**src/rtl/acc_dvd_if.sv**
```systemverilog
// acc_dvd_if: byte bus between the host and the division accelerator
//   master (host): drives StartData, ReceiveData, Input_Data; observes OutBuffFull, ReadyToAccept, Output_Data
//   slave (acc_dvd): the reverse directions
interface acc_dvd_if;
  logic       StartData;
  logic       ReceiveData;
  logic [7:0] Input_Data;
  logic       OutBuffFull;
  logic       ReadyToAccept;
  logic [7:0] Output_Data;
  modport master (output StartData, ReceiveData, Input_Data, input OutBuffFull, ReadyToAccept, Output_Data);
  modport slave (input StartData, ReceiveData, Input_Data, output OutBuffFull, ReadyToAccept, Output_Data);
endinterface

```
**src/rtl/acc_dvd.sv**
```systemverilog
// acc_dvd: byte-streamed 16-bit unsigned restoring divider
//   clk   : rising-edge clock
//   rstIw : async active-high reset of input wrapper and divider
//   rstOw : async active-high reset of output wrapper
//   bus   : byte handshake (slave side), dividend/divisor in, quotient/remainder out
module acc_dvd (
  input logic       clk,
  input logic       rstIw,
  input logic       rstOw,
  acc_dvd_if.slave  bus
);
  typedef enum logic [1:0] {IDLE, LOAD, CALC, DONE} state_t;
  state_t      state;
  logic        sd_r, sd_p, rd_r, rd_p;
  logic [1:0]  count;
  logic [31:0] ib;
  logic [15:0] r, q;
  logic [3:0]  it;
  logic        xfer;
  logic [31:0] ob;
  logic [1:0]  ptr;
  logic        full;
  logic        sd_ev, rd_ev, ge;
  logic [16:0] rs;
  assign sd_ev = sd_r & ~sd_p;
  assign rd_ev = rd_r & ~rd_p;
  // 17-bit shifted remainder so the compare never loses the carried-in bit
  assign rs = {r, q[15]};
  assign ge = rs >= {1'b0, ib[15:0]};
  // the 2-bit counter wraps on the 4th byte, which coincides with leaving IDLE
  assign bus.ReadyToAccept = state == IDLE;
  assign bus.OutBuffFull = full;
  // ~idx selects byte 3-idx, giving most-significant-first order
  assign bus.Output_Data = full ? ob[{~ptr, 3'b000} +: 8] : 8'h00;
  always_ff @(posedge clk or posedge rstIw)
    if (rstIw) begin
      state <= IDLE;
      sd_r <= 1'b0;
      sd_p <= 1'b0;
      count <= 2'd0;
      ib <= 32'd0;
      r <= 16'd0;
      q <= 16'd0;
      it <= 4'd0;
      xfer <= 1'b0;
    end else begin
      sd_r <= bus.StartData;
      sd_p <= sd_r;
      xfer <= 1'b0;
      case (state)
        IDLE: if (sd_ev) begin
          ib[{~count, 3'b000} +: 8] <= bus.Input_Data;
          count <= count + 2'd1;
          if (count == 2'd3) state <= LOAD;
        end
        LOAD: begin
          r <= 16'd0;
          q <= ib[31:16];
          it <= 4'd0;
          state <= CALC;
        end
        CALC: begin
          r <= ge ? rs[15:0] - ib[15:0] : rs[15:0];
          q <= {q[14:0], ge};
          it <= it + 4'd1;
          if (it == 4'd15) state <= DONE;
        end
        DONE: if (!full) begin
          xfer <= 1'b1;
          count <= 2'd0;
          state <= IDLE;
        end
      endcase
    end
  // a load always wins over a simultaneous read, which is moot since the buffer is empty then
  always_ff @(posedge clk or posedge rstOw)
    if (rstOw) begin
      rd_r <= 1'b0;
      rd_p <= 1'b0;
      ob <= 32'd0;
      ptr <= 2'd0;
      full <= 1'b0;
    end else begin
      rd_r <= bus.ReceiveData;
      rd_p <= rd_r;
      if (xfer) begin
        ob <= {q, r};
        ptr <= 2'd0;
        full <= 1'b1;
      end else if (rd_ev && full) begin
        ptr <= ptr + 2'd1;
        if (ptr == 2'd3) full <= 1'b0;
      end
    end
endmodule

```
**src/flat_wrapper.sv**
```systemverilog
// flat-port wrapper written by rule: the top's interface ports become plain ports
module acc_dvd_flat 
  (clk, rstIw, rstOw, bus_StartData, bus_ReceiveData, bus_Input_Data, bus_OutBuffFull, bus_ReadyToAccept, bus_Output_Data);
  acc_dvd_if bus_i ();
  input logic clk;
  input logic rstIw;
  input logic rstOw;
  input wire logic [$bits(bus_i.StartData)-1:0] bus_StartData;
  input wire logic [$bits(bus_i.ReceiveData)-1:0] bus_ReceiveData;
  input wire logic [$bits(bus_i.Input_Data)-1:0] bus_Input_Data;
  output wire logic [$bits(bus_i.OutBuffFull)-1:0] bus_OutBuffFull;
  output wire logic [$bits(bus_i.ReadyToAccept)-1:0] bus_ReadyToAccept;
  output wire logic [$bits(bus_i.Output_Data)-1:0] bus_Output_Data;
  assign bus_i.StartData = bus_StartData;
  assign bus_i.ReceiveData = bus_ReceiveData;
  assign bus_i.Input_Data = bus_Input_Data;
  assign bus_OutBuffFull = bus_i.OutBuffFull;
  assign bus_ReadyToAccept = bus_i.ReadyToAccept;
  assign bus_Output_Data = bus_i.Output_Data;
  acc_dvd u_core (.clk(clk), .rstIw(rstIw), .rstOw(rstOw), .bus(bus_i));
endmodule
```
**config.mk**
```make
export PLATFORM = asap7
export DESIGN_NAME = acc_dvd_flat
export DESIGN_NICKNAME = d
export VERILOG_FILES = /design/src/rtl/acc_dvd_if.sv /design/src/rtl/acc_dvd.sv /design/src/flat_wrapper.sv
export SDC_FILE = /design/constraint.sdc
export NUM_CORES = 1
export LEC_CHECK = 0
export ABC_CLOCK_PERIOD_IN_PS = 644
export BUFFER_PORTS_ARGS = -buffer_cell BUFx3_ASAP7_75t_R
export CAP_MARGIN = 15
export CORE_ASPECT_RATIO = 0.6
export CORE_MARGIN = 1
export CORE_UTILIZATION = 50
export CORNER = BC
export CTS_BUF_LIST = BUFx8_ASAP7_75t_R
export CTS_CLUSTER_SIZE = 8
export DETAILED_ROUTE_END_ITERATION = 16
export PLACE_DENSITY = 0.78
export SKIP_LAST_GASP = 1
export SYNTH_ARGS = -nofsm -noshare
export SYNTH_HDL_FRONTEND = slang
export SYNTH_SLANG_ARGS = --single-unit
```
**constraint.sdc**
```tcl
# times in ps, capacitances in fF
create_clock -name clk -period 644 [get_ports clk]
set_clock_uncertainty 20 [all_clocks]
set_input_delay 0 -clock clk [delete_from_list [all_inputs] [get_ports clk]]
set_output_delay 0 -clock clk [all_outputs]
set_load 1 [all_outputs]
```
==> results of run 1 <==
==> layer usage <==
layer	share of wire (%)	routed length [um]
M7	0	0
M5	0.53	10
M4	13	238
M6	0	0
M2	42	800
M3	44	841
==> report_power, final <==
group	switching, uW	total [uW]	internal (uW)
logic	478	1150	668
registers	176	639	462
clock network	92.7	175	82.7
total	747	1960	1210
==> logic make-up after synthesis <==
logic type      count (synthesis)  share of synthesized area (%)
compound gates                207                           23.4
simple gates                  189                           17.7
buf+inv                       118                           6.92
flops                         112                           44.8
xor+xnor                       35                           5.92
fa+ha+maj                       8                           1.18
other cells                     1                         0.0462
==> layout by cell type (no fill, tap or decap), drive strengths merged <==
master and count:
AND2 23, AND3 10, AND4 1, AO21 45
AO211 2, AO22 13, AO221 1, AO32 5
AOI21 7, AOI22 1, BUF 90, CKINVDC 1
DFFASRHQN 112, FA 1, INV 86, MAJ 7
NAND2 103, NAND3 1, NOR2 20, OA21 78
OA211 43, OAI21 11, OAI22 1, OR2 12
OR3 13, OR4 4, OR5 2, TIEHI 112
XNOR2 31, XOR2 4
==> registers in the layout, summed over array words and instances, names as in the netlist <==
register and cells:
u_core.ob 32, u_core.q 16, u_core.ib 32, u_core.ptr 2
u_core.xfer 1, u_core.r 16, u_core.it 4, u_core.sd_p 1
u_core.rd_r 1, u_core.sd_r 1, u_core.count 2, u_core.rd_p 1
u_core.bus.OutBuffFull 1, u_core.state 2
==> worst paths after layout <==
check	start	endpoint	slack, ps
max	u_core.state[0]$_DFFE_PP0P_	u_core.ib[22]$_DFFE_PP0P_	307
min	rstIw	u_core.ib[11]$_DFFE_PP0P_	-16
max reg2reg	u_core.state[0]$_DFFE_PP0P_	u_core.ib[22]$_DFFE_PP0P_	307
min reg2reg	u_core.rd_r$_DFF_PP0_	u_core.rd_p$_DFF_PP0_	18
max in group asynchronous	rstIw	u_core.r[9]$_DFFE_PP0P_	543
min in group clk	bus_Input_Data[0]	u_core.ib[0]$_DFFE_PP0P_	3
==> stage by stage <==
step | hold WS [ps] | cell area (um2) | cells | setup slack (ps) | total power, uW
after floorplan | -30.0 | 99.6 | 781 | 366 | 1650
after global placement | -19.7 | 101 | 847 | 322 | 1750
after detailed placement | -19.7 | 101 | 847 | 319 | 1770
after CTS | 0.544 | 108 | 918 | 310 | 1950
after global routing | 2.06 | 108 | 918 | 295 | 2030
final | -16.3 | 108 | 918 | 307 | 1960
==> tightest hold or removal path, cell delays in order <==
cell   delay, ps
BUFx2         10
BUFx3         12
INVx2         62
==> final cells by class <==
class / instances / area (um2) / share of cell area (%)
clock inverters: 5 / 0.656 / 0.609
tie cells: 112 / 4.90 / 4.55
clock buffers: 11 / 1.92 / 1.79
inverters: 82 / 3.66 / 3.40
repair buffers: 79 / 6.11 / 5.67
well taps: 78 / 2.27 / 2.11
flip-flops and latches: 112 / 42.5 / 39.4
multi-input cells: 439 / 45.7 / 42.4
==> repair_timing <==
item                       4_1_cts  5_1_grt
hold endpoints to repair       120        0
hold buffers                    55        0
setup endpoints to repair        0        0
==> results.tsv, run 1 <==
metric	value	unit
wl_per_cell	2.06	um
setup_violations	0	
synth_top_area_share	44.8	%
post-route-period-util	52.3	%
synth_flop_cell	DFFASRHQNx1	
clock_latency	44	ps
syn-instance-count	670	
drc	0	
area_growth_syn_to_layout	13.6	%
yosysSeqAreaShare	44.8	%
drv_slew	0	
overflow	0	
cts_root_buf	BUFx8	
crit_path_end_kind	register	
drive_gt1_share	35.6	%
viasPerCell	7.18	
p_leak	0.0534	uW
grt_use_total	9.27	%
pin_count	23	
busiest_layer	M2	
hold_slack	-16.3	ps
synth_area	94.8	um2
die_area	250	um2
yosys.area.top_type	DFFASRHQNx1	
powerDensity	18200	nW/um2
hold_path_class	primary input to async pin	
synth_area_per_cell	0.141	um2
cts_resized	0	
hold_viol	15	
yosysMostFrequentCell	DFFASRHQNx1	
antenna-diode-count	0	
fmax	2.97	GHz
cp_num_cells	6	
critPathTopFamily	simple AND/OR/NAND/NOR gates	
cts_sinks	112	
clk_pin_slew_worst_paths	17	ps
violations	hold timing	
ir_drop	5830	uV
worst_pin_slew	289	ps
post-route-min-period	337	ps
cts_setup_buffers	0	
row_count	39	
m4_usage	2.72	%
async_flop_share	100	%
cp_cell_sequence	NAND2x1 -> OR3x1 -> OR3x1 -> NAND2x1 -> OA21x2 -> BUFx2	
slowest_delay	111	ps
worst_ep_required_time	655	ps
postLayoutCoreUtil	57.7	%
cp_max_fo	32	
nets	849	
grt_use_m3	16.5	%
dp_hpwl	1350	um
cts_tree	done	
path_class	register to register	
die_w	19.8	um
drv_cap	0	
initial_core_util	50.8	%
outcome	finished with violations	
maxSlewHeadroom	9.66	%
cts_max_path_buffers	2	
totalWireLength	1890	um
yosysWarnings	1	
first_pass_iters	4	
grt_max_degree	76	
slowest_stage	DFFASRHQNx1	
tns	0	ps
htreeDepth	3	
chipHeight	12.7	um
synth-seq-cells	112	
drt_iter0_drc	206	
ff2ff_path_depth	6	
first_global_vias	5765	
ant_nets	0	
cts_buffers	9	
design.core.area	187	um2
vias	6590	
critPathBufInv	1	
fillCellCount	956	
grt_setup_unrepaired	false	
ys_top_cells_by_count	112 x DFFASRHQNx1, 103 x NAND2x1, 80 x INVx1, 78 x OA21x2, 44 x AO21x1	
worstPathArrival	348	ps
grt_pass1_wl	2980	um
port_buffers	22	
synth.distinct_cells	35	
synthTopCellsByArea	DFFASRHQNx1 45%, NAND2x1 9.5%, OA21x2 8.4%, OA211x2 5.3%, XNOR2x2 5.2%	
cp-start-kind	register	
routabilityCongestion	0.587	
m2_usage	25.7	%
(Power assumes the default switching activity.)
==> inputs of run 2 (changes only) <==
--- a/config.mk
+++ b/config.mk
@@ -5,7 +5,7 @@
 export SDC_FILE = /design/constraint.sdc
 export NUM_CORES = 1
 export LEC_CHECK = 0
-export ABC_CLOCK_PERIOD_IN_PS = 644
+export ABC_CLOCK_PERIOD_IN_PS = 330
 export BUFFER_PORTS_ARGS = -buffer_cell BUFx3_ASAP7_75t_R
 export CAP_MARGIN = 15
 export CORE_ASPECT_RATIO = 0.6
==> constraint.sdc (replaced) <==
# times in ps, capacitances in fF
create_clock -name clk -period 330 [get_ports clk]
set_clock_uncertainty 20 [all_clocks]
set_input_delay 0 -clock clk [delete_from_list [all_inputs] [get_ports clk]]
set_output_delay 0 -clock clk [all_outputs]
set_load 1 [all_outputs]
==> run 2 against run 1 <==
  * The run now ends clean
  * Worst setup slack worse by 270 ps
  * Clock-buffer cell count decreased by 1
  * Critical path depth rose by 5
  * Maximum frequency grew 14%
  * Core utilization up 0.60 points
  * Sequential power increased by 86%
  * Flip-flop and latch count unchanged
  * Register-to-register slack lost 270 ps
  * Critical path type unchanged
==> results.tsv, run 2 (same netlist as run 1, synthesis figures left out) <==
metric	value	unit	change
ant_nets	0		unchanged
drv_slew	0		unchanged
setup_violations	0		unchanged
slowest_stage	DFFASRHQNx1		unchanged
cts_tree	done		unchanged
cts_sinks	112		unchanged
vias	6718		was 6,590
powerDensity	35100	nW/um2	was 18,200 nW/um2
wl_m2	816	um	was 800 um
ff2ff_path_depth	11		was 6
p_total	3820	uW	was 1960 uW
totalWireLength	1900	um	was 1890 um
cts_hold_buf	58		was 55
crit_top_cell	MAJx2		
grt_use_total	9.34	%	was 9.27%
hold_start	bus_Input_Data[6]		
wl_per_cell	2.04	um	was 2.06 um
area_growth_syn_to_layout	14.8	%	was 13.6%
grt_pass1_wl	2990	um	was 2980 um
design.core.area	187	um2	unchanged
cts_root_buf	BUFx8		unchanged
port_buffers	22		unchanged
fillCellCount	946		was 956
clk_pin_slew_worst_paths	19	ps	was 17 ps
top_regs	u_core.ib (32), u_core.ob (32)		unchanged
rr_startpoint	u_core.ib[0]$_DFFE_PP0P_		was u_core.state[0]$_DFFE_PP0P_
post-route-min-period	297	ps	was 337 ps
tns	0	ps	unchanged
nets	861		was 849
drive_gt1_share	36.5	%	was 35.6%
multi_input_area	45.7	um2	unchanged
hold_depth	6		
cp-start-kind	register		unchanged
hold_path_class	primary input to register		was primary input to async pin
outcome	finished clean		was finished with violations
cts_max_path_buffers	2		unchanged
cp_cell_sequence	INVx1 -> AND2x2 -> FAx1 -> MAJx2 -> MAJx2 -> AO32x1 -> AOI22x1 -> OA21x2 -> XNOR2x2 -> AO21x1 -> AO22x1		was NAND2x1 -> OR3x1 -> OR3x1 -> NAND2x1 -> OA21x2 -> BUFx2
grt_setup_unrepaired	false		unchanged
dpl_worst_slack	40.0	ps	was 319 ps
hold_viol	0		was 15
cp_max_fo	3		was 32
clock_latency	45	ps	was 44 ps
cts_setup_buffers	0		unchanged
layout_setup_ws	33.4	ps	was 307 ps
drc	0		unchanged
dr_wl_m4	236	um	was 238 um
grt_max_degree	57		was 76
maxSlewHeadroom	27.8	%	was 9.66%
ir_drop	10700	uV	was 5830 uV
p_leak	0.0542	uW	was 0.0534 uW
first_global_vias	5604		was 5,765
crit_path_end_kind	register		unchanged
worst_ep_required_time	339	ps	was 655 ps
htreeDepth	3		unchanged
drv_cap	0		unchanged
worstPathArrival	305	ps	was 348 ps
layout_common_cells	112 x DFFASRHQNx1, 112 x TIEHIx1, 103 x NAND2x1		unchanged
worst_pin_slew	231	ps	was 289 ps
slowest_delay	47	ps	was 111 ps
post-route-period-util	89.9	%	was 52.3%
fmax	3.37	GHz	was 2.97 GHz
pin_count	23		unchanged
die_area	250	um2	unchanged
antenna-diode-count	0		unchanged
cts_buffers	9		unchanged
die_w	19.8	um	unchanged
drt_iter0_drc	199		was 206
first_pass_iters	4		unchanged
cts_resized	0		unchanged
reg2reg_to	u_core.r[12]$_DFFE_PP0P_		was u_core.ib[22]$_DFFE_PP0P_
row_count	39		unchanged
hold_end	u_core.ib[22]$_DFFE_PP0P_		
ff2ff_setup_slack	33	ps	was 307 ps
viasPerCell	7.22		was 7.18
initial_core_util	50.8	%	unchanged
overflow	0		unchanged
register_area	42.5	um2	unchanged
hold_slack	1.72	ps	was -16.3 ps
path_class	register to register		unchanged
chipHeight	12.7	um	unchanged
routabilityCongestion	0.560		was 0.587
dr_wl_m3	832	um	was 841 um
dp_hpwl	1370	um	was 1350 um
[run 2: critical path, delay by kind of cell, from the launching register on]
kind / cells / cell delay [ps]
xor+xnor: 1 / 21
compound gates: 5 / 95
buf+inv: 1 / 14
fa+ha+maj: 3 / 67
simple gates: 1 / 18
flops: 1 / 47
[run 2: per-stage QoR]
stage / cell area, um2 / util, % / cells
CTS: 109 / 58.3 / 928
floorplan: 99.6 / - / 781
detailed placement: 102 / 54.6 / 854
finish: 109 / 58.3 / 930
global route: 109 / 58.3 / 930
global placement: 102 / 54.6 / 854
[run 2: how the worst max path moves through the flow]
stage                             start                  endpoint  slack [ps]  cells past startpoint
5_1_grt        u_core.ib[0]$_DFFE_PP0P_  u_core.r[12]$_DFFE_PP0P_          28                     11
3_5_place_dp   u_core.ib[0]$_DFFE_PP0P_  u_core.r[12]$_DFFE_PP0P_          40                     11
6_report       u_core.ib[0]$_DFFE_PP0P_  u_core.r[12]$_DFFE_PP0P_          33                     11
2_1_floorplan  u_core.ib[0]$_DFFE_PP0P_  u_core.r[12]$_DFFE_PP0P_          52                     11
3_3_place_gp   u_core.ib[0]$_DFFE_PP0P_  u_core.r[12]$_DFFE_PP0P_          45                     11
4_1_cts        u_core.ib[0]$_DFFE_PP0P_  u_core.r[12]$_DFFE_PP0P_          36                     11
[run 2: metal layers]
| layer | part of all wire, % | track usage [%] |
|---|---|---|
| M2 | 43 | 26.2 |
| M3 | 44 | 16.3 |
| M4 | 12 | 2.76 |
| M5 | 0.79 | 1.08 |
| M6 | 0 | 0 |
| M7 | 0 | 0 |
[run 2: area by class of cell]
type | instances | share of cell area, %
multi-input cells | 439 | 42.0
flip-flops and latches | 112 | 39.0
repair buffers | 91 | 6.57
tie cells | 112 | 4.50
inverters | 82 | 3.36
well taps | 78 | 2.09
clock buffers | 10 | 1.61
clock inverters | 6 | 0.844
[run 2: power breakdown]
group / internal (uW) / leakage (uW) / switching, uW
logic: 1310 / 0.0392 / 993
registers: 901 / 0.0131 / 287
clock network: 149 / 0.00189 / 183
total: 2360 / 0.0542 / 1460
==> inputs of run 3 (changes only) <==
--- a/config.mk
+++ b/config.mk
@@ -5,7 +5,7 @@
 export SDC_FILE = /design/constraint.sdc
 export NUM_CORES = 1
 export LEC_CHECK = 0
-export ABC_CLOCK_PERIOD_IN_PS = 330
+export ABC_CLOCK_PERIOD_IN_PS = 340
 export BUFFER_PORTS_ARGS = -buffer_cell BUFx3_ASAP7_75t_R
 export CAP_MARGIN = 15
 export CORE_ASPECT_RATIO = 0.6
@@ -15,7 +15,7 @@
 export CTS_BUF_LIST = BUFx8_ASAP7_75t_R
 export CTS_CLUSTER_SIZE = 8
 export DETAILED_ROUTE_END_ITERATION = 16
-export PLACE_DENSITY = 0.78
+export PLACE_DENSITY = 0.76
 export SKIP_LAST_GASP = 1
 export SYNTH_ARGS = -nofsm -noshare
 export SYNTH_HDL_FRONTEND = slang
==> constraint.sdc (replaced) <==
# times in ps, capacitances in fF
create_clock -name clk -period 340 [get_ports clk]
set_clock_uncertainty 20 [all_clocks]
set_input_delay 0 -clock clk [delete_from_list [all_inputs] [get_ports clk]]
set_output_delay 0 -clock clk [all_outputs]
set_load 1 [all_outputs]
==> run 3 against run 2 <==
  * Core utilization shrank 0.078 points
  * Die area is the same
  * The run now ends with hold timing unresolved
  * Critical path type unchanged
  * Sequential power is essentially flat
  * Via count shrank 1.1%
  * First-iteration DRC count grew 32%
==> results.tsv, run 3 (same netlist as run 1, synthesis figures left out) <==
metric	value	unit	change
outcome	finished with violations		was finished clean
violations	hold timing		
drive_gt1_share	36.5	%	about the same
cp_cell_sequence	INVx1 -> AO22x1 -> AND3x1 -> NOR2x1 -> OA211x2 -> OAI21x1 -> BUFx6f -> AND2x2 -> XNOR2x2 -> AO22x1		was INVx1 -> AND2x2 -> FAx1 -> MAJx2 -> MAJx2 -> AO32x1 -> AOI22x1 -> OA21x2 -> XNOR2x2 -> AO21x1 -> AO22x1
port_buffers	22		unchanged
wl_per_cell	2.04	um	about the same
die_w	19.8	um	unchanged
place_inst	854		unchanged
worstPathArrival	316	ps	was 305 ps
first_pass_iters	4		unchanged
critPathBufInv	2		was 1
htreeDepth	3		unchanged
crit_top_cell	AO22x1		was MAJx2
post-route-min-period	304	ps	was 297 ps
dp_hpwl	1370	um	about the same
antenna-diode-count	0		unchanged
cp-start-kind	register		unchanged
row_count	39		unchanged
intPower	2300	uW	was 2360 uW
ir_drop	9640	uV	was 10,700 uV
critPathTopFamily	compound AO/OA/AOI/OAI gates		unchanged
drc	0		unchanged
initial_core_util	50.8	%	unchanged
drt_iter0_drc	263		was 199
grt_pass1_wl	3010	um	was 2990 um
worst_ep_required_time	352	ps	was 339 ps
grt_setup_unrepaired	false		unchanged
swShare	38.1	%	was 38.3%
tns	0	ps	unchanged
area_growth_syn_to_layout	14.7	%	was 14.8%
pwr-share-seq	31.4	%	was 31.1%
p_leak	0.0544	uW	was 0.0542 uW
hold_viol	5		was 0
p_comb_share	59.6	%	was 60.2%
maxSlewHeadroom	28.1	%	was 27.8%
totalWireLength	1900	um	about the same
final_cells	928		was 930
fmax	3.29	GHz	was 3.37 GHz
hold_path_class	primary input to async pin		was primary input to register
hold_slack	-0.740	ps	was 1.72 ps
grt_max_degree	62		was 57
top_regs	u_core.ib (32), u_core.ob (32)		unchanged
p_sw	1420	uW	was 1460 uW
nets	859		was 861
post-route-period-util	89.5	%	was 89.9%
drv_slew	0		unchanged
routabilityCongestion	0.561		was 0.560
overflow	0		unchanged
design.core.area	187	um2	unchanged
cts_sinks	112		unchanged
drv_cap	0		unchanged
powerDensity	34200	nW/um2	was 35,100 nW/um2
clock_power_share	9.0	%	was 8.7%
clock_latency	45	ps	about the same
slowest_delay	57	ps	was 47 ps
worst_pin_slew	230	ps	was 231 ps
crit_path_end_kind	register		unchanged
grt_use_total	9.37	%	was 9.34%
vias	6644		was 6,718
clk_pin_slew_worst_paths	16	ps	was 19 ps
setup_violations	0		unchanged
cts_buffers	9		unchanged
ant_nets	0		unchanged
cts_root_buf	BUFx8		unchanged
cts_max_path_buffers	2		unchanged
path_class	register to register		unchanged
pin_count	23		unchanged
first_global_vias	5844		was 5,604
die_area	250	um2	unchanged
cts_tree	done		unchanged
cp_max_fo	22		was 3
viasPerCell	7.16		was 7.22
slowest_stage	DFFASRHQNx1		unchanged
chipHeight	12.7	um	unchanged
layout_common_cells	112 x DFFASRHQNx1, 112 x TIEHIx1, 103 x NAND2x1		unchanged
==> run 3: path summary, 6_finish.rpt <==
kind | startpoint | endpoint | slack [ps] | depth (start not counted)
worst min-delay path | rstIw | u_core.ib[9]$_DFFE_PP0P_ | -0.7 | 7
max in group asynchronous | rstIw | u_core.r[12]$_DFFE_PP0P_ | 259 | 7
min in group clk | bus_Input_Data[1] | u_core.ib[9]$_DFFE_PP0P_ | 2 | 6
worst min register to register | u_core.rd_r$_DFF_PP0_ | u_core.rd_p$_DFF_PP0_ | 18 | 1
worst max-delay path | u_core.r[8]$_DFFE_PP0P_ | u_core.r[0]$_DFFE_PP0P_ | 36 | 10
worst max register to register | u_core.r[8]$_DFFE_PP0P_ | u_core.r[0]$_DFFE_PP0P_ | 36 | 10
==> run 3: power by group through the flow <==
stage | Clock (uW) | Sequential [uW] | Combinational [uW]
after global placement | 0 | 1170 | 2140
final | 333 | 1170 | 2220
after floorplan | 0 | 1110 | 2030
after detailed placement | 0 | 1180 | 2170
after CTS | 336 | 1170 | 2210
after global routing | 350 | 1190 | 2310
==> run 3: stage by stage <==
step / instance area (um2) / setup slack [ps] / power (uW) / utilization (%) / hold slack (ps)
finish: 109 / 35.8 / 3720 / 58.3 / -0.740
global route: 109 / 30.0 / 3850 / 58.3 / 2.51
CTS: 109 / 41.3 / 3710 / 58.3 / 0.732
detailed placement: 102 / 44.1 / 3350 / 54.6 / -19.8
global placement: 102 / 48.7 / 3310 / 54.6 / -19.7
floorplan: 99.6 / 62.1 / 3130 / - / -30.0
==> run 3: worst min-delay path, cell delays in order <==
cell    delay [ps]
BUFx2           11
BUFx2           12
BUFx2           12
BUFx3           11
BUFx2           13
INVx2            6
BUFx6f          23
==> run 3: area by class of cell <==
class / instances / area, um2
Clock buffer: 11 / 1.92
Multi-Input combinational cell: 439 / 45.7
Clock inverter: 5 / 0.685
Timing Repair Buffer: 89 / 7.06
Fill cell: 945 / 77.8
Tap cell: 78 / 2.27
Sequential cell: 112 / 42.5
Inverter: 82 / 3.66
Tie cell: 112 / 4.90
==> run 3: timing repair <==
item	CTS	global route
gates resized for setup	0	0
setup buffers	0	0
hold endpoints to repair	146	0
hold buffers	58	0
==> run 3: metal layers <==
layer	vias to the layer above	global-route usage, %	wire, um
M5	0	1.33	20
M6	0	0	0
M1	2456	-	-
M7	-	0	0
M3	439	16.2	838
M2	3719	26.3	822
M4	30	2.68	216
